--- config.mk ---
export PLATFORM = asap7
export DESIGN_NAME = cnnip_mem_arbiter
export DESIGN_NICKNAME = d
export VERILOG_FILES = /design/src/rtl/cnnip_mem_arb_pkg.sv /design/src/rtl/cnnip_mem_arb_tagq.sv /design/src/rtl/cnnip_mem_arbiter.sv
export SDC_FILE = /design/constraint.sdc
export NUM_CORES = 1
export LEC_CHECK = 0
export BUFFER_PORTS_ARGS = -buffer_cell BUFx3_ASAP7_75t_R
export CAP_MARGIN = 20
export CORE_MARGIN = 1
export CORE_UTILIZATION = 36
export CORNER = TC
export DETAILED_ROUTE_END_ITERATION = 8
export PLACE_DENSITY = 0.83
export SYNTH_ARGS = -nofsm -noshare
export SYNTH_HDL_FRONTEND = slang
export SYNTH_SLANG_ARGS = --single-unit
export TNS_END_PERCENT = 1
--- constraint.sdc ---
# times in ps, capacitances in fF
create_clock -name clk -period 330 [get_ports clk]
set_input_delay 33 -clock clk [delete_from_list [all_inputs] [get_ports clk]]
set_output_delay 33 -clock clk [all_outputs]
set_load 2 [all_outputs]
--- src/rtl/cnnip_mem_arb_pkg.sv ---
// Shared types and helpers for the two-requester block-memory arbiter.
// Requester IDs are one bit wide and are stored in the in-order read tag queue.
package cnnip_mem_arb_pkg;

  typedef logic req_id_t;

  localparam int NUM_REQ = 2;

  function automatic int we_width(input int data_width);
    return ((data_width - 1) >> 3) + 1;
  endfunction

endpackage

--- src/rtl/cnnip_mem_arb_tagq.sv ---
// In-order FIFO of requester IDs, one entry per outstanding read.
// The head entry names the requester that owns the next returning read word.
module cnnip_mem_arb_tagq
  import cnnip_mem_arb_pkg::*;
#(
  parameter int DEPTH = 4
) (
  input  logic    clk,
  input  logic    rstn,
  input  logic    i_push,
  input  req_id_t i_push_id,
  input  logic    i_pop,
  output req_id_t o_head,
  output logic    o_full,
  output logic    o_empty
);

  localparam int PTR_W = (DEPTH > 1) ? $clog2(DEPTH) : 1;
  localparam int CNT_W = $clog2(DEPTH + 1);
  localparam logic [PTR_W-1:0] LAST_PTR = PTR_W'(DEPTH - 1);
  localparam logic [CNT_W-1:0] FULL_CNT = CNT_W'(DEPTH);

  req_id_t          r_mem [DEPTH];
  logic [PTR_W-1:0] r_wr_ptr;
  logic [PTR_W-1:0] r_rd_ptr;
  logic [CNT_W-1:0] r_count;
  logic             w_push;
  logic             w_pop;

  // Pointers wrap modulo DEPTH, which need not be a power of two.
  function automatic logic [PTR_W-1:0] next_ptr(input logic [PTR_W-1:0] ptr);
    return (ptr == LAST_PTR) ? '0 : ptr + PTR_W'(1);
  endfunction

  assign o_empty = (r_count == '0);
  assign o_full  = (r_count == FULL_CNT);
  assign w_push  = i_push & ~o_full;
  assign w_pop   = i_pop & ~o_empty;
  assign o_head  = r_mem[r_rd_ptr];

  always_ff @(posedge clk) begin
    if (w_push) begin
      r_mem[r_wr_ptr] <= i_push_id;
    end
  end

  always_ff @(posedge clk or negedge rstn) begin
    if (!rstn) begin
      r_wr_ptr <= '0;
      r_rd_ptr <= '0;
      r_count  <= '0;
    end else begin
      if (w_push) begin
        r_wr_ptr <= next_ptr(r_wr_ptr);
      end
      if (w_pop) begin
        r_rd_ptr <= next_ptr(r_rd_ptr);
      end
      case ({w_push, w_pop})
        2'b10:   r_count <= r_count + CNT_W'(1);
        2'b01:   r_count <= r_count - CNT_W'(1);
        default: r_count <= r_count;
      endcase
    end
  end

endmodule

--- src/rtl/cnnip_mem_arbiter.sv ---
// Round-robin arbiter sharing one block-memory port between two CNN IP masters.
// Read responses are steered back to their issuer through an in-order tag queue.
module cnnip_mem_arbiter
  import cnnip_mem_arb_pkg::*;
#(
  parameter int ADDR_WIDTH = 12,
  parameter int DATA_WIDTH = 32,
  localparam int WE_WIDTH = we_width(DATA_WIDTH),
  parameter int MAX_OUT = 4
) (
  input  logic                  clk,
  input  logic                  rstn,
  input  logic                  r0_en,
  input  logic [WE_WIDTH-1:0]   r0_we,
  input  logic [ADDR_WIDTH-1:0] r0_addr,
  input  logic [DATA_WIDTH-1:0] r0_din,
  output logic                  r0_gnt,
  output logic [DATA_WIDTH-1:0] r0_dout,
  output logic                  r0_valid,
  input  logic                  r1_en,
  input  logic [WE_WIDTH-1:0]   r1_we,
  input  logic [ADDR_WIDTH-1:0] r1_addr,
  input  logic [DATA_WIDTH-1:0] r1_din,
  output logic                  r1_gnt,
  output logic [DATA_WIDTH-1:0] r1_dout,
  output logic                  r1_valid,
  output logic                  m_en,
  output logic [WE_WIDTH-1:0]   m_we,
  output logic [ADDR_WIDTH-1:0] m_addr,
  output logic [DATA_WIDTH-1:0] m_din,
  input  logic [DATA_WIDTH-1:0] m_dout,
  input  logic                  m_valid,
  output logic                  err,
  output logic                  busy
);

  logic [NUM_REQ-1:0] w_rd;
  logic [NUM_REQ-1:0] w_elig;
  logic [NUM_REQ-1:0] w_gnt;
  logic               w_full;
  logic               w_empty;
  logic               w_push;
  logic               w_pop;
  req_id_t            w_sel;
  req_id_t            w_head;
  req_id_t            r_last_gnt;
  logic               r_err;

  // Reads need a free tag slot judged on the registered count; writes always go.
  assign w_rd[0]   = r0_en & (r0_we == '0);
  assign w_rd[1]   = r1_en & (r1_we == '0);
  assign w_elig[0] = r0_en & (~w_rd[0] | ~w_full);
  assign w_elig[1] = r1_en & (~w_rd[1] | ~w_full);
  assign w_gnt[0]  = w_elig[0] & (~w_elig[1] | r_last_gnt);
  assign w_gnt[1]  = w_elig[1] & (~w_elig[0] | ~r_last_gnt);
  assign w_sel     = w_gnt[1];

  assign r0_gnt = w_gnt[0];
  assign r1_gnt = w_gnt[1];

  always_comb begin
    m_en   = |w_gnt;
    m_we   = '0;
    m_addr = r0_addr;
    m_din  = r0_din;
    if (w_gnt[1]) begin
      m_we   = r1_we;
      m_addr = r1_addr;
      m_din  = r1_din;
    end else if (w_gnt[0]) begin
      m_we = r0_we;
    end
  end

  assign w_push = |(w_gnt & w_rd);
  assign w_pop  = m_valid & ~w_empty;

  cnnip_mem_arb_tagq #(
    .DEPTH(MAX_OUT)
  ) u_tagq (
    .clk      (clk),
    .rstn     (rstn),
    .i_push   (w_push),
    .i_push_id(w_sel),
    .i_pop    (w_pop),
    .o_head   (w_head),
    .o_full   (w_full),
    .o_empty  (w_empty)
  );

  assign r0_valid = w_pop & (w_head == 1'b0);
  assign r1_valid = w_pop & (w_head == 1'b1);
  assign r0_dout  = m_dout;
  assign r1_dout  = m_dout;
  assign busy     = ~w_empty;
  assign err      = r_err;

  always_ff @(posedge clk or negedge rstn) begin
    if (!rstn) begin
      r_last_gnt <= 1'b1;
    end else if (|w_gnt) begin
      r_last_gnt <= w_sel;
    end
  end

  // A response with no tag outstanding has no owner; flag it until reset.
  always_ff @(posedge clk or negedge rstn) begin
    if (!rstn) begin
      r_err <= 1'b0;
    end else if (m_valid & w_empty) begin
      r_err <= 1'b1;
    end
  end

endmodule
==> results of run 1 <==
logic make-up (layout without fill, tap and decap cells):
group,count (synthesis),count (layout),share of synthesized area
flops,13,13,0.171
xor+xnor,5,5,0.0300
compound gates,70,70,0.266
buf+inv,94,187,0.259
simple gates,78,78,0.272
other cells,1,9,0.00163
worst min-delay path, cell delays in order:
cell and delay (ps):
BUFx2 13, BUFx2 16, BUFx3 17
placed cells by master (no fill, tap or decap), drive strengths merged, types with 5 or more instances in the layout:
| cell | Yosys | layout |
|---|---|---|
| OR4 | 6 | 6 |
| OAI21 | 5 | 5 |
| TIEHI | 1 | 9 |
| INV | 14 | 14 |
| BUF | 80 | 173 |
| NAND2 | 7 | 7 |
| AO21 | 49 | 49 |
| DFFASRHQN | 9 | 9 |
| XNOR2 | 5 | 5 |
| AND2 | 50 | 50 |
layer usage:
metal | global-route usage | part of all wire
M7 | 0 | 0
M6 | 0.00928 | 0.0096
M5 | 0.0717 | 0.15
M4 | 0.0341 | 0.15
M3 | 0.158 | 0.40
M2 | 0.145 | 0.29
sequential cells by signal (all words and copies together), names as in the netlist:
name             count
u_tagq.r_mem         4
u_tagq.r_count       3
u_tagq.r_rd_ptr      2
u_tagq.r_wr_ptr      2
err                  1
r_last_gnt           1
synth_stat cells, drive strengths merged, types with 2 or more instances:
| master | count | area share |
|---|---|---|
| DFFHQN | 4 | 0.044 |
| AND2 | 50 | 0.16 |
| BUF | 80 | 0.24 |
| NOR2 | 4 | 0.013 |
| AO21 | 49 | 0.16 |
| NAND2 | 7 | 0.023 |
| XNOR2 | 5 | 0.030 |
| AO22 | 4 | 0.020 |
| AND3 | 2 | 0.0065 |
| OAI21 | 5 | 0.022 |
| AOI21 | 2 | 0.0087 |
| INV | 14 | 0.024 |
| OA21 | 3 | 0.011 |
| DFFASRHQN | 9 | 0.13 |
| OR3 | 2 | 0.0065 |
| NOR3 | 4 | 0.024 |
| OR4 | 6 | 0.023 |
power groups by stage:
| stage | Sequential (mW) | Clock (mW) | Combinational, mW |
|---|---|---|---|
| after floorplan | 0.0890 | 0 | 0.171 |
| after global placement | 0.0985 | 0 | 0.207 |
| after detailed placement | 0.0996 | 0 | 0.209 |
| after CTS | 0.0980 | 0.0385 | 0.221 |
| after global routing | 0.0998 | 0.0403 | 0.230 |
| final | 0.0980 | 0.0386 | 0.220 |
cell type report:
type	count	area (sq um)	area share
Multi-Input combinational cell	153	15.3	0.400
Timing Repair Buffer	169	15.1	0.396
Sequential cell	13	4.58	0.120
Tap cell	62	1.81	0.0472
Inverter	14	0.642	0.0167
Clock buffer	4	0.423	0.0110
Tie cell	9	0.394	0.0103
metrics by stage:
| step | hold WS [ps] | util | total power [mW] | setup WS [ps] | TNS (ps) |
|---|---|---|---|---|---|
| after floorplan | 6.33 | - | 0.260 | 45.5 | 0 |
| after global placement | 30.3 | 0.512 | 0.306 | 22.4 | 0 |
| after detailed placement | 30.6 | 0.512 | 0.309 | 20.1 | 0 |
| after CTS | 4.20 | 0.532 | 0.358 | -8.22 | -188 |
| after global routing | 4.10 | 0.533 | 0.371 | -20.2 | -751 |
| final | 4.85 | 0.533 | 0.357 | -14.0 | -357 |
final timing paths:
path,end,slack [ps]
max,m_din[0],-14
min,r_last_gnt,5
max reg2reg,u_tagq.r_count[2],39
min reg2reg,u_tagq.r_mem[1],53
max in group asynchronous,u_tagq.r_count[2],282
min in group clk,err,19
timing repair:
action,in CTS,in global routing
hold buffers,3,0
gates resized for setup,7,1
setup buffers,5,0
gates cloned,0,0
setup endpoints to repair,44,48
endpoints found under the hold margin,9,0
pin swaps,1,0
==> metrics, run 1 <==
outcome finished with violations; violated checks negative setup slack; Net Sw Frac 0.363; largest net degree at the start of global routing 47; hold crit path type primary input to async pin; RSZ-0062 raised after global routing yes; First-pass DRT Iterations 2; crit path cell chain AND2x4, AND5x1, OAI21x1, BUFx6f, AO21x2, BUFx3; Final setup viols 44; Post-synth ARST share 0.692; slew margin rel. 0.654; clock insertion delay at the later pin of the skew report between 40 and 50 ps; register area share after synthesis 0.171; Final Hold Fails 0; Critical Path Max Stage Delay 71 ps; Core Footprint 71.9 sq um; DP Wirelength about 730 microns; clk_skew 3.58 ps; Finished Cell Area between 30 and 40 sq um; grt total ovfl 0; Synth Cell Area 26.8 sq um; Lkg Pwr 35.1 nW; Pwr Density just over 9000 mW/mm^2; CTS Buffer Depth 2; Net Sw Power around 0.13 mW; Final WS setup -14.0 ps; Synth-to-Final Area Change 43.2%; CP top delay family flip-flops; CP max stage cell DFFASRHQNx1; achievable clock frequency ~2900 MHz; Slew Limit Fails 0; Final period util 1.04; Clk pin slew, worst setup/hold paths 25 ps; post-synthesis register bit count 13; Crit. path cell count 6; Reg power frac 0.275; Final ANT Viol Nets 0; RR Startpoint r_last_gnt; IO Pins approximately 250; initial DRC count 45; total wire length 830 microns; M4 WL 124 microns; Starting Density 0.372; Worst Path Required approximately 300 ps; DRT M2 WL 237 microns; Clk pwr share 0.108; Fill cells 406; WP buf/inv 2; M3 routed WL ~330 microns; Sink Count 13; CP Capture Type output pin; VDD IR max approximately 2.3 mV; Avg Inst Size Synth between 0.1 and 0.15 sq um; Tot GR Track Use 0.0838; DRC Markers 0; crit path DAT about 310 ps; Combinational Power Share 0.617; Cell Count, Final, Fillers Out 424; WL per Instance about 2 microns; top_reg_cell synth DFFASRHQNx1; Int Pwr around 0.23 mW; vias around 2600; Synthesis Warnings 1; vias in the first global route about 2600; Crit Path Max Fanout 46; CTS tree done; Post-DP Area 36.8 sq um; nature of the critical path startpoint flop; crit path kind flop to output pin; Root Driver BUFx2; first-pass GRT wire length approximately 1.2 mm; final net count roughly 500; cell count after synthesis 261; synth unique cells 33; Placed Instances between 400 and 500; CTS buffer count 3; Buffers on Ports roughly 160; site row count 31; post-layout min period about 340 ps; share of layout cells above drive strength 1 0.655; vias per cell slightly above 6; DIE HEIGHT roughly 11 microns; Die ar. around 110 sq um; Critical Path Start u_tagq.r_count[0]; die width approximately 11 microns; H-tree levels 1; # diodes 0; Worst R2R Path Depth 5; Worst Tran Pin Value between 100 and 150 ps; maxcap violations 0; Placer Congestion around 0.54
Power figures use the tool's default switching activity.
==> run 2: changes to the inputs <==
--- a/config.mk
+++ b/config.mk
@@ -11,7 +11,9 @@
 export CORE_UTILIZATION = 36
 export CORNER = TC
 export DETAILED_ROUTE_END_ITERATION = 8
+export HOLD_SLACK_MARGIN = 6.0
 export PLACE_DENSITY = 0.83
+export SETUP_SLACK_MARGIN = 50.0
 export SYNTH_ARGS = -nofsm -noshare
 export SYNTH_HDL_FRONTEND = slang
 export SYNTH_SLANG_ARGS = --single-unit
==> run 2 against run 1 <==
  * The flow still finishes with violations (negative setup slack)
  * Maximum frequency rose by 1.8%
  * Worst setup slack improved by 6.0 ps
  * Sequential power barely moved
  * Count of clock-buffer cells in the layout did not move
  * Combinational power barely moved
  * Register-to-register slack improved by 9.9 ps
  * Cell count fell by 0.71%
  * Sequential cell count did not move
  * Critical path type unchanged
  * Critical endpoint is now m_addr[3]
==> metrics, run 2 (same netlist as run 1, synthesis figures left out) <==
Die ar. 113 sq um (unchanged); First-pass DRT Iterations 3 (+1); Final ANT Viol Nets 0 (unchanged); Pwr Density 9060 mW/mm^2 (-2.8%); final net count 493 (-0.60%); Critical Path Max Stage Delay 71 ps (about the same); biggest regs u_tagq.r_mem: 4 flops, u_tagq.r_count: 3 flops; hold crit path type primary input to async pin; crit path DAT 305 ps (-6 ps); CTS buffer count 3 (unchanged); die width 10.6 microns (unchanged); hold slack 14.8 ps (+9.92 ps); Final setup viols 42 (-4.5%); initial DRC count 36 (-20%); Synth-to-Final Area Change 41.4%; Placer Congestion 0.549 (+2.3%); CTS Buffer Depth 2 (unchanged); Reg power frac 0.287 (+0.012); CP max stage cell DFFASRHQNx1; first-pass GRT wire length 1.17 mm (-4.9%); grt total ovfl 0 (unchanged); violated checks negative setup slack; post-layout min period 338 ps (-6.04 ps); crit path cell chain AND2x4, AND5x1, OAI21x1, BUFx6f, AO21x1, BUFx3; achievable clock frequency 2960 MHz (+1.8%); Fill cells 399 (-1.7%); H-tree levels 1 (unchanged); Slew Limit Fails 0 (unchanged); Place WS 34.7 ps (+14.5 ps); Layout Utilization 0.526 (-0.00670); Crit Path Max Fanout 46 (unchanged); DRC Markers 0 (unchanged); outcome finished with violations; Tot GR Track Use 0.0798 (-0.00395); Post-DP Area 36.9 sq um (+0.16%); Net Sw Power 0.128 mW (-1.4%); Clk pin slew, worst setup/hold paths 24 ps (about the same); largest net degree at the start of global routing 47 (unchanged); DP Wirelength 687 microns (-5.8%); clock insertion delay at the later pin of the skew report 42 ps (-2 ps); total wire length 807 microns (-2.8%); Sink Count 13 (unchanged); # diodes 0 (unchanged); Lkg Pwr 34.3 nW (-2.2%); Clk pwr share 0.080 (-0.028); Finished Cell Area 37.8 sq um (-1.3%); Worst Tran Pin Value 75.7 ps (-35.1 ps); CTS tree done; reg2reg end u_tagq.r_mem[1]; CP Capture Type output pin; share of layout cells above drive strength 1 0.655 (about the same); Cell Count, Final, Fillers Out 421 (-0.71%); Starting Density 0.372 (unchanged); Final period util 1.02 (-0.0183); Final WS setup -7.93 ps (+6.04 ps); Int Pwr 0.215 mW (-5.5%); vias per cell 6.14 (+1.4%); Root Driver BUFx2; vias in the first global route 2430 (-5.3%); nature of the critical path startpoint flop; Worst Path Required 297 ps (about the same); clk_skew 2.50 ps (-1.08 ps); WL per Instance 1.92 microns (-2.1%); Placed Instances 412 (unchanged); Buffers on Ports 155 (unchanged); Worst R2R Path Depth 6 (+1); vias 2584 (+0.66%); Tot Pwr 0.343 mW (-4.0%); crit path kind flop to output pin; Final Hold Fails 0 (unchanged); VDD IR max 2.06 mV (-12%); site row count 31 (unchanged); maxcap violations 0 (unchanged); slew margin rel. 0.763 (+0.110); DIE HEIGHT 10.6 microns (unchanged); Net Sw Frac 0.373 (+0.00981); Sum Neg Setup Slack -138 ps (+219 ps); Reg with most FFs u_tagq.r_mem; IO Pins 252 (unchanged); most common cell after layout, fill and taps aside BUFx3; RR Startpoint u_tagq.r_count[1]; Combinational Power Share 0.633 (+0.016); RSZ-0062 raised after global routing yes; Core Footprint 71.9 sq um (unchanged); max FFs per register 4 (unchanged); R2R setup slack 49 ps (+10 ps); most frequent cells in the layout 160 x BUFx3, 49 x AND2x2, 47 x AO21x1
[run 2: changes by cell type in the layout (fill, tap and decap cells not counted)]
| cell | change |
|---|---|
| AO32x2 | +1 |
| BUFx3 | -3 |
| AO32x1 | -1 |
| AND2x2 | +1 |
| BUFx6f | +2 |
| BUFx12f | -1 |
| BUFx10 | -1 |
| AND2x4 | -1 |
[run 2: power groups by stage]
stage	registers, mW	clock network [mW]	logic, mW
2_1_floorplan	0.0893	0	0.173
3_3_place_gp	0.0991	0	0.209
3_5_place_dp	0.0999	0	0.211
4_1_cts	0.0982	0.0274	0.217
5_1_grt	0.0996	0.0288	0.226
6_report	0.0983	0.0275	0.217
[run 2: layer usage]
metal	global-route usage	routed length, microns	vias to the layer above
M5	0.0574	106	42
M7	0	0	-
M6	0.0104	7	0
M1	-	-	985
M2	0.166	256	1203
M3	0.137	312	201
M4	0.0298	124	153
[run 2: layout make-up]
class | instances | area [sq um] | share of cell area
timing repair buffer | 166 | 14.8 | 0.392
inverter | 14 | 0.642 | 0.0170
multi-input combinational | 153 | 15.3 | 0.404
tie | 9 | 0.394 | 0.0104
sequential | 13 | 4.58 | 0.121
clock buffer | 4 | 0.292 | 0.00771
tap | 62 | 1.81 | 0.0478
[run 2: worst max path at each step]
stage | to | startpoint | depth (start not counted)
floorplan | m_addr[0] | u_tagq.r_count[1] | 7
global placement | m_din[21] | u_tagq.r_count[0] | 8
detailed placement | m_addr[11] | u_tagq.r_count[0] | 8
CTS | m_din[24] | u_tagq.r_count[1] | 8
global route | m_din[6] | u_tagq.r_count[1] | 8
finish | m_addr[3] | u_tagq.r_count[1] | 6
[run 2: what timing repair did]
action,4_1_cts,5_1_grt
cloned,0,1
setup buffers,1,1
endpoints found under the hold margin,9,0
hold buffers,2,0
resized for setup,5,2
pin swaps,2,3
endpoints found under the setup margin,54,53
[run 2: critical path: cells and delay by family (launching register included)]
kind / cells / cell delay (ps)
buffers and inverters: 2 / 55
flip-flops: 1 / 71
AND/OR/NAND/NOR: 2 / 69
AO/OA/AOI/OAI: 2 / 53
